The PDK used here is IHP SG13G2 with a modified .lib file: the timing, capacitance and power values were changed, while the .lef, .gds and wire RC files are unchanged. All results below are for the modified .lib, and differ from what the original PDK gives.

## src/rtl/fifo_pop_ctrl_if.sv

```systemverilog
// Pop-side bundle for fifo_pop_ctrl: FIFO read port plus downstream data/valid/pause.
// master = the controller; slave = the FIFO/consumer environment.
interface fifo_pop_ctrl_if #(
    parameter int unsigned DATA_SIZE = 8
);
    logic                 fifo_empty;
    logic                 almost_empty;
    logic [DATA_SIZE-1:0] data_out_pop;
    logic                 read;
    logic                 down_pause;
    logic [DATA_SIZE-1:0] data_out;
    logic                 valid_out;

    modport master (
        input  fifo_empty,
        input  almost_empty,
        input  data_out_pop,
        input  down_pause,
        output read,
        output data_out,
        output valid_out
    );

    modport slave (
        output fifo_empty,
        output almost_empty,
        output data_out_pop,
        output down_pause,
        input  read,
        input  data_out,
        input  valid_out
    );
endinterface

```

## src/rtl/fifo_pop_ctrl.sv

```systemverilog
// Read-side FIFO controller: registered pop strobe, 2-entry skid absorbing the 1-cycle read
// latency, bubble-free output. Optional pop counter enabled by defining POP_COUNT_EN.
module fifo_pop_ctrl #(
    parameter int unsigned DATA_SIZE  = 8,
    parameter int unsigned SKID_DEPTH = 2
) (
    input  logic            clk,
    input  logic            reset,
    fifo_pop_ctrl_if.master bus,
    output logic            underflow_err
`ifdef POP_COUNT_EN
    ,
    output logic [15:0]     pop_count
`endif
);
    localparam logic [1:0] IDLE   = 2'd0;
    localparam logic [1:0] STREAM = 2'd1;
    localparam logic [1:0] STALL  = 2'd2;

    localparam logic [2:0] DEPTH = 3'(SKID_DEPTH);

    logic [1:0]           state_q, state_d;
    logic                 read_q, read_d;
    logic                 inflight_q;
    logic [1:0]           cnt_q, cnt_d;
    logic [DATA_SIZE-1:0] skid0_q, skid0_d;
    logic [DATA_SIZE-1:0] skid1_q, skid1_d;
    logic [DATA_SIZE-1:0] last_q, last_d;
    logic                 underflow_q, underflow_d;

    logic [2:0]           avail;
    logic [2:0]           occ;
    logic                 transfer;
    logic [DATA_SIZE-1:0] eff0, eff1;

    // The word landing from the FIFO this cycle is visible immediately (bypass),
    // so avail counts stored entries plus the in-flight word.
    always_comb begin
        avail    = {1'b0, cnt_q} + {2'b0, inflight_q};
        transfer = (avail != 3'd0) && !bus.down_pause;
        occ      = avail - {2'b0, transfer};
        eff0     = (cnt_q != 2'd0) ? skid0_q : bus.data_out_pop;
        eff1     = (cnt_q == 2'd2) ? skid1_q : bus.data_out_pop;

        skid0_d  = transfer ? eff1 : eff0;
        skid1_d  = transfer ? bus.data_out_pop : eff1;
        cnt_d    = occ[1:0];
        last_d   = (avail != 3'd0) ? eff0 : last_q;

        // Reserve room for the word already requested plus the one about to be requested.
        read_d   = !bus.fifo_empty
                && !(bus.almost_empty && read_q)
                && ((occ + {2'b0, read_q}) < DEPTH)
                && (state_q != STALL);

        underflow_d = underflow_q | (read_q & bus.fifo_empty);

        state_d = state_q;
        case (state_q)
            IDLE: begin
                if (read_d) state_d = STREAM;
            end
            STREAM: begin
                if (occ == DEPTH && bus.down_pause) begin
                    state_d = STALL;
                end else if (occ == 3'd0 && !read_q && bus.fifo_empty) begin
                    state_d = IDLE;
                end
            end
            STALL: begin
                if (!bus.down_pause) state_d = STREAM;
            end
            default: state_d = IDLE;
        endcase
    end

    always_ff @(posedge clk) begin
        if (reset) begin
            state_q     <= IDLE;
            read_q      <= 1'b0;
            inflight_q  <= 1'b0;
            cnt_q       <= 2'd0;
            skid0_q     <= '0;
            skid1_q     <= '0;
            last_q      <= '0;
            underflow_q <= 1'b0;
        end else begin
            state_q     <= state_d;
            read_q      <= read_d;
            inflight_q  <= read_q;
            cnt_q       <= cnt_d;
            skid0_q     <= skid0_d;
            skid1_q     <= skid1_d;
            last_q      <= last_d;
            underflow_q <= underflow_d;
        end
    end

    assign bus.read      = read_q;
    assign bus.valid_out = transfer;
    assign bus.data_out  = (avail != 3'd0) ? eff0 : last_q;
    assign underflow_err = underflow_q;

`ifdef POP_COUNT_EN
    logic [15:0] pop_count_q, pop_count_d;

    always_comb begin
        pop_count_d = pop_count_q + {15'd0, transfer};
    end

    always_ff @(posedge clk) begin
        if (reset) begin
            pop_count_q <= 16'd0;
        end else begin
            pop_count_q <= pop_count_d;
        end
    end

    assign pop_count = pop_count_q;
`endif
endmodule
```

## src/flat_wrapper.sv

```systemverilog
// flat-port wrapper written by rule: the top's interface ports become plain ports
module fifo_pop_ctrl_flat 
#(
    parameter int unsigned DATA_SIZE  = 8,
    parameter int unsigned SKID_DEPTH = 2
)
  (clk, reset, underflow_err, bus_fifo_empty, bus_almost_empty, bus_data_out_pop, bus_down_pause, bus_read, bus_data_out, bus_valid_out);
  fifo_pop_ctrl_if #(.DATA_SIZE(DATA_SIZE)) bus_i ();
  input  logic clk;
  input  logic reset;
  output logic underflow_err;
  input wire logic [$bits(bus_i.fifo_empty)-1:0] bus_fifo_empty;
  input wire logic [$bits(bus_i.almost_empty)-1:0] bus_almost_empty;
  input wire logic [$bits(bus_i.data_out_pop)-1:0] bus_data_out_pop;
  input wire logic [$bits(bus_i.down_pause)-1:0] bus_down_pause;
  output wire logic [$bits(bus_i.read)-1:0] bus_read;
  output wire logic [$bits(bus_i.data_out)-1:0] bus_data_out;
  output wire logic [$bits(bus_i.valid_out)-1:0] bus_valid_out;
  assign bus_i.fifo_empty = bus_fifo_empty;
  assign bus_i.almost_empty = bus_almost_empty;
  assign bus_i.data_out_pop = bus_data_out_pop;
  assign bus_i.down_pause = bus_down_pause;
  assign bus_read = bus_i.read;
  assign bus_data_out = bus_i.data_out;
  assign bus_valid_out = bus_i.valid_out;
  fifo_pop_ctrl #(.DATA_SIZE(DATA_SIZE), .SKID_DEPTH(SKID_DEPTH)) u_core (.clk(clk), .reset(reset), .bus(bus_i), .underflow_err(underflow_err));
endmodule
```

## config.mk

```make
export PLATFORM = ihp-sg13g2
export DESIGN_NAME = fifo_pop_ctrl_flat
export DESIGN_NICKNAME = d
export VERILOG_FILES = /design/src/rtl/fifo_pop_ctrl_if.sv /design/src/rtl/fifo_pop_ctrl.sv /design/src/flat_wrapper.sv
export SDC_FILE = /design/constraint.sdc
export NUM_CORES = 1
export LEC_CHECK = 0
export ABC_AREA = 1
export BUFFER_PORTS_ARGS = -buffer_cell sg13g2_buf_2
export CAP_MARGIN = 0
export CORE_UTILIZATION = 48
export CTS_CLUSTER_SIZE = 5
export DETAILED_ROUTE_END_ITERATION = 10
export LIB_FILES = /design/modified/sg13g2_stdcell_typ_1p20V_25C.lib
export PLACE_DENSITY = 0.7
export SYNTH_ARGS = -nofsm -noshare
export SYNTH_HDL_FRONTEND = slang
export SYNTH_SLANG_ARGS = --single-unit
```

## constraint.sdc

```tcl
create_clock -name clk -period 2.95 [get_ports clk]
set_input_delay 0.59 -clock clk [delete_from_list [all_inputs] [get_ports clk]]
set_output_delay 0.59 -clock clk [all_outputs]
set_load 0.1 [all_outputs]
```

## ihp-sg13g2_excerpts/config.mk

```make
# Some lines of ihp-sg13g2/config.mk
# The design's config.mk overrides what is set with ?=.
export DONT_USE_CELLS += \
sg13g2_lgcp_1 \
sg13g2_sighold \
sg13g2_slgcp_1 \
sg13g2_dfrbp_2
export MIN_ROUTING_LAYER    ?= Metal2
export MAX_ROUTING_LAYER    ?= Metal5
```

## ihp-sg13g2_excerpts/tech.lef

```lef
# Some lines of ihp-sg13g2/lef/sg13g2_tech.lef
LAYER Metal2
  TYPE ROUTING ;
  DIRECTION VERTICAL ;
  PITCH 0.48 ;
  WIDTH 0.20 ;
END Metal2
LAYER Metal3
  TYPE ROUTING ;
  DIRECTION HORIZONTAL ;
  PITCH 0.42 ;
  WIDTH 0.20 ;
END Metal3
LAYER Metal4
  TYPE ROUTING ;
  DIRECTION VERTICAL ;
  PITCH 0.48 ;
  WIDTH 0.20 ;
END Metal4
LAYER Metal5
  TYPE ROUTING ;
  DIRECTION HORIZONTAL ;
  PITCH 0.42 ;
  WIDTH 0.20 ;
END Metal5
# Some lines of ihp-sg13g2/lef/sg13g2_stdcell.lef
SITE CoreSite
  CLASS CORE ;
  SIZE 0.48 BY 3.78 ;
END CoreSite
```

## ihp-sg13g2_excerpts/setRC.tcl

```tcl
# Some lines of ihp-sg13g2/setRC.tcl
# Resistance in kohm and capacitance in pF, per um of wire. Final timing uses extracted values instead.
set_layer_rc -layer Metal2 -resistance 2.53519E-03 -capacitance 1.69121E-04
set_layer_rc -layer Metal3 -resistance 1.54329E-03 -capacitance 1.82832E-04
set_layer_rc -layer Metal4 -resistance 6.31424E-04 -capacitance 1.66454E-04
set_layer_rc -layer Metal5 -resistance 6.84051E-04 -capacitance 8.57431E-05
set_wire_rc -signal -resistance 2.07259E-03 -capacitance 1.73072E-04
set_wire_rc -clock -resistance 2.48603E-03 -capacitance 1.44812E-04
```

## ihp-sg13g2_excerpts/modified/cells.lib

```liberty
/* modified .lib (not the original values) */
/* An excerpt, not the whole library; the values are the modified ones that the flow read. It holds,
   for a selection of cell families, the type with the most instances after synthesis of the first
   run. Some cells of the worst setup path after synthesis of the first run are included. Some of
   that path's arcs have their delay table, with only the index points near the path's slews and
   loads. Where several tables fit an arc's edges, the slowest sets its delay; tables that set no
   delay on this path are left out. The other tables are samples, cut to their first index points.
   Everything else is left out. */
/* /design/modified/sg13g2_stdcell_typ_1p20V_25C.lib (modified) */
library (sg13g2_stdcell_typ_1p20V_25C) {
  delay_model : table_lookup;
  capacitive_load_unit (1,pf);
  leakage_power_unit : "1pW";
  time_unit : "1ns";
  voltage_unit : "1V";
  input_threshold_pct_fall : 50;
  input_threshold_pct_rise : 50;
  nom_voltage : 1.2;
  output_threshold_pct_fall : 50;
  output_threshold_pct_rise : 50;
  slew_lower_threshold_pct_fall : 20;
  slew_lower_threshold_pct_rise : 20;
  slew_upper_threshold_pct_fall : 80;
  slew_upper_threshold_pct_rise : 80;
  power_lut_template (POWER_7x7ds1) {
    variable_1 : input_transition_time;
    variable_2 : total_output_net_capacitance;
  }
  lu_table_template (TIMING_DELAY_7x7ds1) {
    variable_1 : input_net_transition;
    variable_2 : total_output_net_capacitance;
  }
  power_lut_template (passive_POWER_7x1ds1) {
    variable_1 : input_transition_time;
  }
  cell (sg13g2_a21oi_1) {
    area : 9.072;
    cell_leakage_power : 113.332;
    pin (Y) {
      direction : "output";
      function : "!((A1*A2)+B1)";
      timing () {
        related_pin : "B1";
        timing_sense : negative_unate;
        timing_type : combinational;
        when : "(A1 * !A2)";
        cell_fall (TIMING_DELAY_7x7ds1) {
          index_1 ("0.0186, 0.0966");
          index_2 ("0.001, 0.0234");
          values ( \
            "0.0333916, 0.11153", \
            "0.0660727, 0.180785" \
          );
        }
      }
    }
    pin (A1) {
      direction : "input";
      capacitance : 0.00210974;
    }
    pin (A2) {
      direction : "input";
      capacitance : 0.00213464;
    }
    pin (B1) {
      direction : "input";
      capacitance : 0.0020148;
    }
  }
  cell (sg13g2_buf_2) {
    area : 9.072;
    cell_leakage_power : 192.438;
    pin (X) {
      direction : "output";
      function : "A";
      timing () {
        related_pin : "A";
        timing_sense : positive_unate;
        timing_type : combinational;
        cell_rise (TIMING_DELAY_7x7ds1) {
          index_1 ("0.0186, 0.0966");
          index_2 ("0.001, 0.0468");
          values ( \
            "0.0717674, 0.161539", \
            "0.119691, 0.210845" \
          );
        }
      }
    }
    pin (A) {
      direction : "input";
      capacitance : 0.00196444;
    }
  }
  cell (sg13g2_dfrbpq_1) {
    area : 48.9888;
    cell_leakage_power : 541.147;
    pin (Q) {
      direction : "output";
      function : "IQ";
      timing () {
        related_pin : "CLK";
        timing_sense : non_unate;
        timing_type : rising_edge;
        cell_rise (TIMING_DELAY_7x7ds1) {
          index_1 ("0.0186, 0.0966, 0.174");
          index_2 ("0.001, 0.0234, 0.039");
          values ( \
            "0.228216, 0.323472, 0.386713", \
            "0.283069, 0.379165, 0.442576", \
            "0.320546, 0.416465, 0.47986" \
          );
        }
      }
    }
    pin (CLK) {
      direction : "input";
      capacitance : 0.00202187;
      internal_power () {
        rise_power (passive_POWER_7x1ds1) {
          index_1 ("0.0186, 0.0966");
          values ( \
            "0.0203261, 0.0196153" \
          );
        }
      }
    }
    pin (D) {
      direction : "input";
      capacitance : 0.00103632;
    }
    pin (RESET_B) {
      direction : "input";
      capacitance : 0.00371326;
    }
    ff (IQ,IQN) {
      clear : "RESET_B'";
      clocked_on : "CLK";
      next_state : "D";
    }
  }
  cell (sg13g2_inv_1) {
    area : 5.4432;
    cell_leakage_power : 87.5744;
    pin (Y) {
      direction : "output";
      function : "!(A)";
      timing () {
        related_pin : "A";
        timing_sense : negative_unate;
        timing_type : combinational;
        cell_rise (TIMING_DELAY_7x7ds1) {
          index_1 ("0.0186, 0.0966, 0.174");
          index_2 ("0.001, 0.0234");
          values ( \
            "0.0261172, 0.107819", \
            "0.0505884, 0.161771", \
            "0.0628133, 0.204508" \
          );
        }
      }
    }
    pin (A) {
      direction : "input";
      capacitance : 0.00197854;
    }
  }
  cell (sg13g2_nand2_1) {
    area : 7.2576;
    cell_leakage_power : 65.8089;
    pin (Y) {
      direction : "output";
      function : "!(A*B)";
      timing () {
        related_pin : "B";
        timing_sense : negative_unate;
        timing_type : combinational;
        cell_fall (TIMING_DELAY_7x7ds1) {
          index_1 ("0.0186, 0.0966");
          index_2 ("0.001, 0.0234, 0.039");
          values ( \
            "0.0487347, 0.178163, 0.266684", \
            "0.0829752, 0.229433, 0.319044" \
          );
        }
      }
      internal_power () {
        related_pin : "B";
        rise_power (POWER_7x7ds1) {
          index_1 ("0.0186, 0.0966");
          index_2 ("0.001, 0.0234");
          values ( \
            "0.00368285, 0.0039614", \
            "0.00339483, 0.00370439" \
          );
        }
      }
    }
    pin (A) {
      direction : "input";
      capacitance : 0.00213559;
    }
    pin (B) {
      direction : "input";
      capacitance : 0.00220381;
    }
  }
  cell (sg13g2_nor2_1) {
    area : 7.2576;
    cell_leakage_power : 75.4604;
    pin (Y) {
      direction : "output";
      function : "!(A+B)";
      timing () {
        related_pin : "A";
        timing_sense : negative_unate;
        timing_type : combinational;
        cell_rise (TIMING_DELAY_7x7ds1) {
          index_1 ("0.0186, 0.0966");
          index_2 ("0.001, 0.0234");
          values ( \
            "0.0725699, 0.299146", \
            "0.113506, 0.352989" \
          );
        }
      }
    }
    pin (A) {
      direction : "input";
      capacitance : 0.00307109;
    }
    pin (B) {
      direction : "input";
      capacitance : 0.00294825;
    }
  }
  cell (sg13g2_o21ai_1) {
    area : 9.072;
    cell_leakage_power : 124.107;
    pin (Y) {
      direction : "output";
      function : "!((A1+A2)*B1)";
      timing () {
        related_pin : "A2";
        timing_sense : negative_unate;
        timing_type : combinational;
        cell_rise (TIMING_DELAY_7x7ds1) {
          index_1 ("0.0186, 0.0966");
          index_2 ("0.0648, 0.108, 0.18");
          values ( \
            "0.756673, 1.20385, 1.94932", \
            "0.811181, 1.25939, 2.00478" \
          );
        }
      }
      internal_power () {
        related_pin : "B1";
        rise_power (POWER_7x7ds1) {
          index_1 ("0.0186, 0.0966, 0.174");
          index_2 ("0.001, 0.0234");
          values ( \
            "0.00182971, 0.00238457", \
            "0.00166401, 0.00212956", \
            "0.00182421, 0.00197327" \
          );
        }
      }
    }
    pin (A1) {
      direction : "input";
      capacitance : 0.00350641;
    }
    pin (A2) {
      direction : "input";
      capacitance : 0.00347422;
    }
    pin (B1) {
      direction : "input";
      capacitance : 0.00333802;
    }
  }
  cell (sg13g2_tiehi) {
    area : 7.2576;
    cell_leakage_power : 74.9053;
    pin (L_HI) {
      direction : "output";
      function : "1";
    }
  }
  cell (sg13g2_xnor2_1) {
    area : 14.5152;
    cell_leakage_power : 233.72;
    pin (Y) {
      direction : "output";
      function : "!(A^B)";
      timing () {
        related_pin : "A";
        timing_sense : non_unate;
        timing_type : combinational;
        cell_rise (TIMING_DELAY_7x7ds1) {
          index_1 ("0.0186, 0.0966");
          index_2 ("0.001, 0.0234, 0.039");
          values ( \
            "0.0712589, 0.244204, 0.362015", \
            "0.107339, 0.286344, 0.404631" \
          );
        }
      }
    }
    pin (A) {
      direction : "input";
      capacitance : 0.00522826;
    }
    pin (B) {
      direction : "input";
      capacitance : 0.00473213;
    }
  }
}
```

Results with the modified .lib:
# Use of the excerpt's cells after synthesis of the first run
[synth_cells_by_type] cell_type="inv_1" n=53 area_um2=288.5
[synth_cells_by_type] cell_type="nand2_1" n=41 area_um2=297.6
[synth_cells_by_type] cell_type="o21ai_1" n=33 area_um2=299.4
[synth_cells_by_type] cell_type="dfrbpq_1" n=31 area_um2=1518.7
[synth_cells_by_type] cell_type="a21oi_1" n=30 area_um2=272.2
[synth_cells_by_type] cell_type="buf_2" n=4 area_um2=36.3
[synth_cells_by_type] cell_type="nor2_1" n=4 area_um2=29.0
[synth_cells_by_type] cell_type="xnor2_1" n=1 area_um2=14.5
[synth_cells_by_type] cell_type="tiehi" n=1 area_um2=7.3
[synth_cells_by_type] cell_type="types not in the excerpt (11)" n=29 area_um2=297.6
[synth_cells_by_type] cell_type="all cells" n=227 area_um2=3060.9

# Cell delays on the worst setup path before layout of the first run
# Ideal clock, no wire load.
[synth_path_start] path_type="input to output" input_arrival_ns=0.5900
[synth_path_arcs] cell_type="nand2_1" pins="B->Y" edges="rise->fall" input_transition_ns=0.0000 load_pF=0.0019 cell_delay_ns=0.0458
[synth_path_arcs] cell_type="inv_1" pins="A->Y" edges="fall->rise" input_transition_ns=0.0754 load_pF=0.0021 cell_delay_ns=0.0488
[synth_path_arcs] cell_type="a21oi_1" pins="B1->Y" edges="rise->fall" input_transition_ns=0.0366 load_pF=0.0052 cell_delay_ns=0.0572
[synth_path_arcs] cell_type="o21ai_1" pins="A2->Y" edges="fall->rise" input_transition_ns=0.0835 load_pF=0.1022 cell_delay_ns=1.1896
[synth_capture] arrival_time_ns=1.9315 t_required_ns=2.3600 slack_ns=0.4285

Results with the modified .lib:
==> summary.txt, run 1 <==
Setup path
  • Setup crit end kind: primary output
  • Kind of critical path: reg2out
  • CP arrival: roughly 1.8 ns
  • Worst-path maximum fanout: 7
  • Worst endpoint required time: about 2.4 ns
  • CP Launch Type: flop

Floorplanning
  • Initial core utilization: 0.5112
  • Core Area: 0.005988 mm2
  • Die X: between 100 and 150 um
  • # IOs: 24
  • Tap cells: 0
  • Die area: between 0.01 and 0.015 mm2
  • Die Span Y: 114.9 um
  • FP Rows: 20

STA
  • Min cycle time layout: around 2.3 ns
  • RSZ-0062 raised after global routing: no
  • Hold Violations, Final: 0
  • Peak Freq: about 0.43 GHz
  • Final Cycle Share: 0.7930
  • Final-report max-slew violation count: 0
  • Total Neg Setup Slack: 0 ns
  • Final Setup Violations: 0
  • Max-fanout violation count: 0
  • Rel. slew slack: 0.8898
  • Worst Skew: 0.007563 ns
  • Worst-Margin Slew: between 0.2 and 0.3 ns

Cells and area
  • Multi-input logic area: roughly 0.0011 mm2
  • Non-filler cells, final: between 200 and 300
  • Area growth from synthesis to layout: 18.61%
  • Share of cells above drive strength 1: 0.1565
  • Final nets: ~310
  • FILL cells: 357
  • Antenna diodes: 0
  • FF+latch area: ~0.0015 mm2
  • Fin area: approximately 0.0036 mm2

Global routing
  • Vias in the first global route: around 1.5k
  • Initial antenna violation count: 0
  • Global-route wire length before repair: 8560 um
  • All-Layer GR Usage: 0.06139
  • Global route overflow: 0
  • Largest net degree at the start of global routing: 9

Yosys
  • Commonest cells in the netlist: inv_1, nand2_1, o21ai_1
  • Most frequent cell after synthesis: inv_1
  • Ys flop type: dfrbpq_1
  • Leading area contributor after synthesis: dfrbpq_1
  • Synth top area cells: dfrbpq_1, o21ai_1, nand2_1
  • Ys Warns: 1
  • Post-synthesis cell type count: 20
  • Cells after Synth: roughly 230
  • Yosys top cell area share: 0.4961
  • Mapped cell area: approximately 0.0031 mm2
  • Seq/Total Area, Yosys: 0.4961
  • Register bit total from synthesis: 31
  • Syn Area/Cell: about 13 um2

Pwr
  • Static Leak: around 0.19 uW
  • Peak supply drop: 7.104 mV
  • Total power: roughly 1500 uW
  • Pwr dens: 424.4 mW/mm2

Placed design
  • Placed Cells incl. Taps: about 280
  • Area after DPL: around 0.0035 mm2
  • PortBufs: 23
  • Detailed placement HPWL: 4100 um
  • RD Place Congestion: about 0.47

Worst hold path
  • Hold/Removal Path Class: reg2reg

Drt
  • Drt first-iter violations: 76
  • Vias: 1,470
  • First-pass detailed-route iteration total: 4
  • DR WL/cell: about 18 um
  • DR vias/cell: 5.000
  • DRT antenna net count: 0
  • Routed WL: roughly 5200 um
  • # DRC: 0

Job
  • Maxcap violations: 0

Clocking
  • CTS max path bufs: 2
  • CTS Buf Count: 9
  • Clock root buffer: buf_4
  • Worst-Skew Late Latency: between 0.2 and 0.3 ns
  • Postcts setup bufs: 0
  • Hold buffers post-CTS: 0
  • Worst-path clk slew: approximately 0.05 ns
  • Sink Count: 31
  • Post-CTS Resized: 0
  • TritonCTS clock tree: built
  • H-Tree Depth: 3

Status
  • Status: finished clean
==> placed cells by master, fill, tap and decap left out <==
cell / count
buf_4: 9
inv_2: 4
o21ai_1: 33
a21oi_1: 30
a21oi_2: 3
buf_1: 12
dfrbpq_1: 31
buf_2: 23
nand3b_1: 1
nand4_1: 1
inv_4: 1
inv_1: 54
tiehi: 31
nand2_2: 4
nand2_1: 41
nand2b_1: 1
xnor2_1: 1
nor2_2: 2
nor2_1: 4
nand3_1: 8
==> state kept, by name, indices dropped and copies added, names as in the netlist <==
register	flops
u_core.bus.read	1
u_core.cnt_q	2
u_core.inflight_q	1
u_core.last_q	8
u_core.skid0_q	8
u_core.skid1_q	8
u_core.state_q	2
u_core.underflow_err	1
==> metrics by stage <==
step	setup slack, ns	util	hold slack, ns
after floorplan	0.4285	-	0.4659
after global placement	0.9023	0.5836	0.4306
after detailed placement	0.8694	0.5836	0.4318
after CTS	0.5615	0.6064	0.4577
after global routing	0.4052	0.6064	0.4751
final	0.6106	0.6064	0.4531
==> power breakdown <==
group	total (uW)	internal (uW)	switching [uW]
clock network	271	188	82.9
logic	157	56.5	100
registers	1110	1110	6.89
total	1540	1350	190
==> logic make-up (layout without fill, tap and decap cells) <==
kind of cell / after synthesis / after routing / synth area share
other cells: 1 / 31 / 0.002371
simple gates: 62 / 62 / 0.1624
buf+inv: 66 / 103 / 0.1334
xor+xnor: 1 / 1 / 0.004742
compound gates: 66 / 66 / 0.2009
flops: 31 / 31 / 0.4961
==> layout make-up <==
class,instances,share of cell area
Clock buffer,9,0.03598
Clock inverter,1,0.001499
Inverter,58,0.09045
Multi-Input combinational cell,129,0.3103
Sequential cell,31,0.4183
Tie cell,31,0.06197
Timing Repair Buffer,35,0.08146
==> worst max-delay path, stage by stage, from the launching register on <==
cell and delay [ns]:
dfrbpq_1 0.32, inv_2 0.06, nand3_1 0.22, inv_2 0.13, buf_1 0.20, nand2_1 0.10, o21ai_1 0.10, buf_2 0.34
==> worst paths after layout <==
kind / startpoint / end / slack, ns / cells past startpoint
worst max register to register: u_core.cnt_q[0]$_SDFF_PP0_ / u_core.skid1_q[1]$_SDFF_PP0_ / 1.14 / 7
worst max-delay path: u_core.cnt_q[0]$_SDFF_PP0_ / bus_data_out[0] / 0.61 / 7
worst min register to register: u_core.underflow_err$_SDFF_PP0_ / u_core.underflow_err$_SDFF_PP0_ / 0.45 / 2
worst min-delay path: u_core.underflow_err$_SDFF_PP0_ / u_core.underflow_err$_SDFF_PP0_ / 0.45 / 2
==> per-layer routing <==
layer | vias to the layer above | routed length [um] | global-route usage
Metal2 | 616 | 3125 | 0.1708
Metal3 | 25 | 2013 | 0.08521
Metal5 | - | 0 | 0
Metal1 | 829 | - | -
Metal4 | 0 | 103 | 0
Note: power is estimated with default switching activity, not from simulation.
==> inputs of run 2 (changes only) <==
--- a/config.mk
+++ b/config.mk
@@ -12,7 +12,7 @@
 export CTS_CLUSTER_SIZE = 5
 export DETAILED_ROUTE_END_ITERATION = 10
 export LIB_FILES = /design/modified/sg13g2_stdcell_typ_1p20V_25C.lib
-export PLACE_DENSITY = 0.7
+export PLACE_DENSITY = 0.72
 export SYNTH_ARGS = -nofsm -noshare
 export SYNTH_HDL_FRONTEND = slang
 export SYNTH_SLANG_ARGS = --single-unit
==> constraint.sdc (replaced) <==
create_clock -name clk -period 2.1 [get_ports clk]
set_input_delay 0.42 -clock clk [delete_from_list [all_inputs] [get_ports clk]]
set_output_delay 0.42 -clock clk [all_outputs]
set_load 0.1 [all_outputs]
Results with the modified .lib:
==> run 2 against run 1 <==
Critical path depth did not move. Core utilization rose by 3.5 points. Cell count rose by 5.1%. Sequential power rose by 41%. Global-route usage rose by 0.088 points. Routed wire length rose by 2.3%. Clock power rose by 63%.
==> summary.txt, run 2 (same netlist as run 1, synthesis figures left out) <==
Setup path
  • RR Startpoint: u_core.cnt_q[1]$_SDFF_PP0_
  • Kind of cell adding the most delay to the critical path: buffers and inverters
  • Worst endpoint required time: 1.68 ns
  • Setup crit end kind: primary output
  • Kind of critical path: reg2out
  • Crit path launch: u_core.cnt_q[1]$_SDFF_PP0_
  • Buffer and inverter count on the worst path: 3
  • CP arrival: between 1.5 and 2 ns
  • Cell Chain, Critical Path: nor2_2 > buf_2 > nand2_1 > inv_1 > a21oi_1 > o21ai_1 > buf_4
  • Worst path max stage delay: 0.30 ns
  • Worst-path maximum fanout: 6
  • CP Launch Type: flop
  • Slowest CP cell: dfrbpq_2

Global routing
  • Global route overflow: 0
  • Largest net degree at the start of global routing: 9
  • Busiest grt layer: Metal2
  • Metal4 usage: 0
  • Vias in the first global route: roughly 1.5k
  • Initial antenna violation count: 0
  • Metal2 usage in global routing: 0.1719
  • All-Layer GR Usage: 0.06227
  • Global-route wire length before repair: roughly 8600 um
  • Metal3 Use GR: 0.08746

STA
  • RSZ-0062 raised after global routing: yes
  • Worst-Margin Slew: between 0.2 and 0.3 ns
  • Hold_ws: between 0.3 and 0.4 ns
  • Final Setup Violations: 0
  • Final Cycle Share: 0.9560
  • Hold Violations, Final: 0
  • Worst Skew: 0.005029 ns
  • Min cycle time layout: approximately 2.0 ns
  • Final setup margin: approximately 0.09 ns
  • Rel. slew slack: 0.8891
  • Max-fanout violation count: 0
  • Peak Freq: between 0.4 and 0.5 GHz
  • Final-report max-slew violation count: 0

Clocking
  • CTS Buf Count: 9
  • Sink Count: 31
  • Worst-Skew Late Latency: around 0.28 ns
  • CTS max path bufs: 2
  • Worst-path clk slew: around 0.05 ns
  • H-Tree Depth: 3
  • Clock root buffer: buf_4
  • TritonCTS clock tree: built
  • Hold buffers post-CTS: 0

Cells and area
  • Commonest cells after routing, fill and taps aside: inv_1, nand2_1, o21ai_1, tiehi, dfrbpq_1
  • Non-filler cells, final: 309
  • Final nets: roughly 320
  • Share of cells above drive strength 1: 0.1683
  • Area growth from synthesis to layout: 25.49%
  • Antenna diodes: 0
  • Top flop regs: u_core.last_q: 8 flops, u_core.skid0_q: 8 flops, u_core.skid1_q: 8 flops
  • Most common cell after layout, fill and taps aside: inv_1
  • FILL cells: around 340

Placed design
  • Pre-CTS WS: around 0.27 ns
  • PortBufs: 23
  • Detailed placement HPWL: slightly above 4000 um
  • Placed Cells incl. Taps: around 280
  • RD Place Congestion: around 0.47

Drt
  • Drt first-iter violations: about 100
  • Routed WL: roughly 5400 um
  • DR vias/cell: 4.926
  • # DRC: 0
  • Vias: roughly 1.5k
  • DRT antenna net count: 0
  • DR WL/cell: between 15 and 20 um
  • Metal2 wire length: between 3000 and 4000 um
  • Routed wl Metal3: about 2000 um
  • Metal4 wire len: about 140 um
  • First-pass detailed-route iteration total: 4

Worst hold path
  • Hold/Removal Path Class: in2reg
  • Min-delay src: reset

Pwr
  • Peak supply drop: between 6 and 7 mV
  • Pwr dens: around 600 mW/mm2
  • Static Leak: 0.1810 uW

Floorplanning
  • Tap cells: 0
  • FP Rows: 20
  • Die Span Y: about 110 um
  • # IOs: 24
  • Die X: between 100 and 150 um
  • Die area: between 0.01 and 0.015 mm2
  • Initial core utilization: 0.5112
  • Core Area: between 0.005 and 0.006 mm2

Status
  • Status: finished clean

Job
  • Maxcap violations: 0
==> run 2: cell count changes in the layout (fill, tap and decap cells not counted), sizes merged <==
cell  delta
buf     +15
==> run 2: through the flow <==
stage                     area [um2]    util  power (uW)  setup TNS, ns
after floorplan                 3286       -        1749         -3.556
after CTS                       3718  0.6209        2247              0
after detailed placement        3504  0.5852        1804              0
after global placement          3504  0.5852        1801              0
final                           3841  0.6415        2265              0
after global routing            3841  0.6415        2328        -0.1628
==> run 2: area by class of cell <==
type	instances	area, um2	area share
clock inverters	1	5.443	0.001417
clock buffers	15	174.2	0.04535
inverters	58	328.4	0.08550
tie cells	31	225.0	0.05857
repair buffers	44	448.2	0.1167
multi-input cells	129	1138	0.2962
flip-flops and latches	31	1522	0.3963
==> run 2: per-layer routing <==
metal | part of all wire | up-vias
Metal5 | 0 | -
Metal4 | 0.025 | 0
Metal3 | 0.38 | 21
Metal2 | 0.59 | 649
Metal1 | - | 852
==> run 2: worst reg2reg max path: cells and delay by family, from the launching register on <==
kind	cells	stage delay, ns
simple gates	2	0.26
buf+inv	4	0.67
flops	1	0.30
compound gates	2	0.24
==> run 2: power breakdown <==
| group | switching (uW) | internal, uW | total, uW |
|---|---|---|---|
| clock | 123 | 318 | 441 |
| combinational | 147 | 113 | 260 |
| sequential | 9.85 | 1550 | 1560 |
| total | 279 | 1980 | 2260 |
==> run 2: worst paths after layout <==
check / endpoint / slack [ns] / depth (start not counted)
worst max-delay path: bus_data_out[2] / 0.09 / 7
worst min-delay path: u_core.state_q[1]$_SDFFE_PP0P_ / 0.35 / 2
worst max register to register: u_core.skid1_q[6]$_SDFF_PP0_ / 0.45 / 8
worst min register to register: u_core.underflow_err$_SDFF_PP0_ / 0.47 / 2
==> run 2: timing repair <==
item | CTS | global route
setup buffers | 0 | 9
pin swaps | 0 | 3
endpoints found under the hold margin | 0 | 0
resized for setup | 5 | 10
endpoints found under the setup margin | 3 | 8
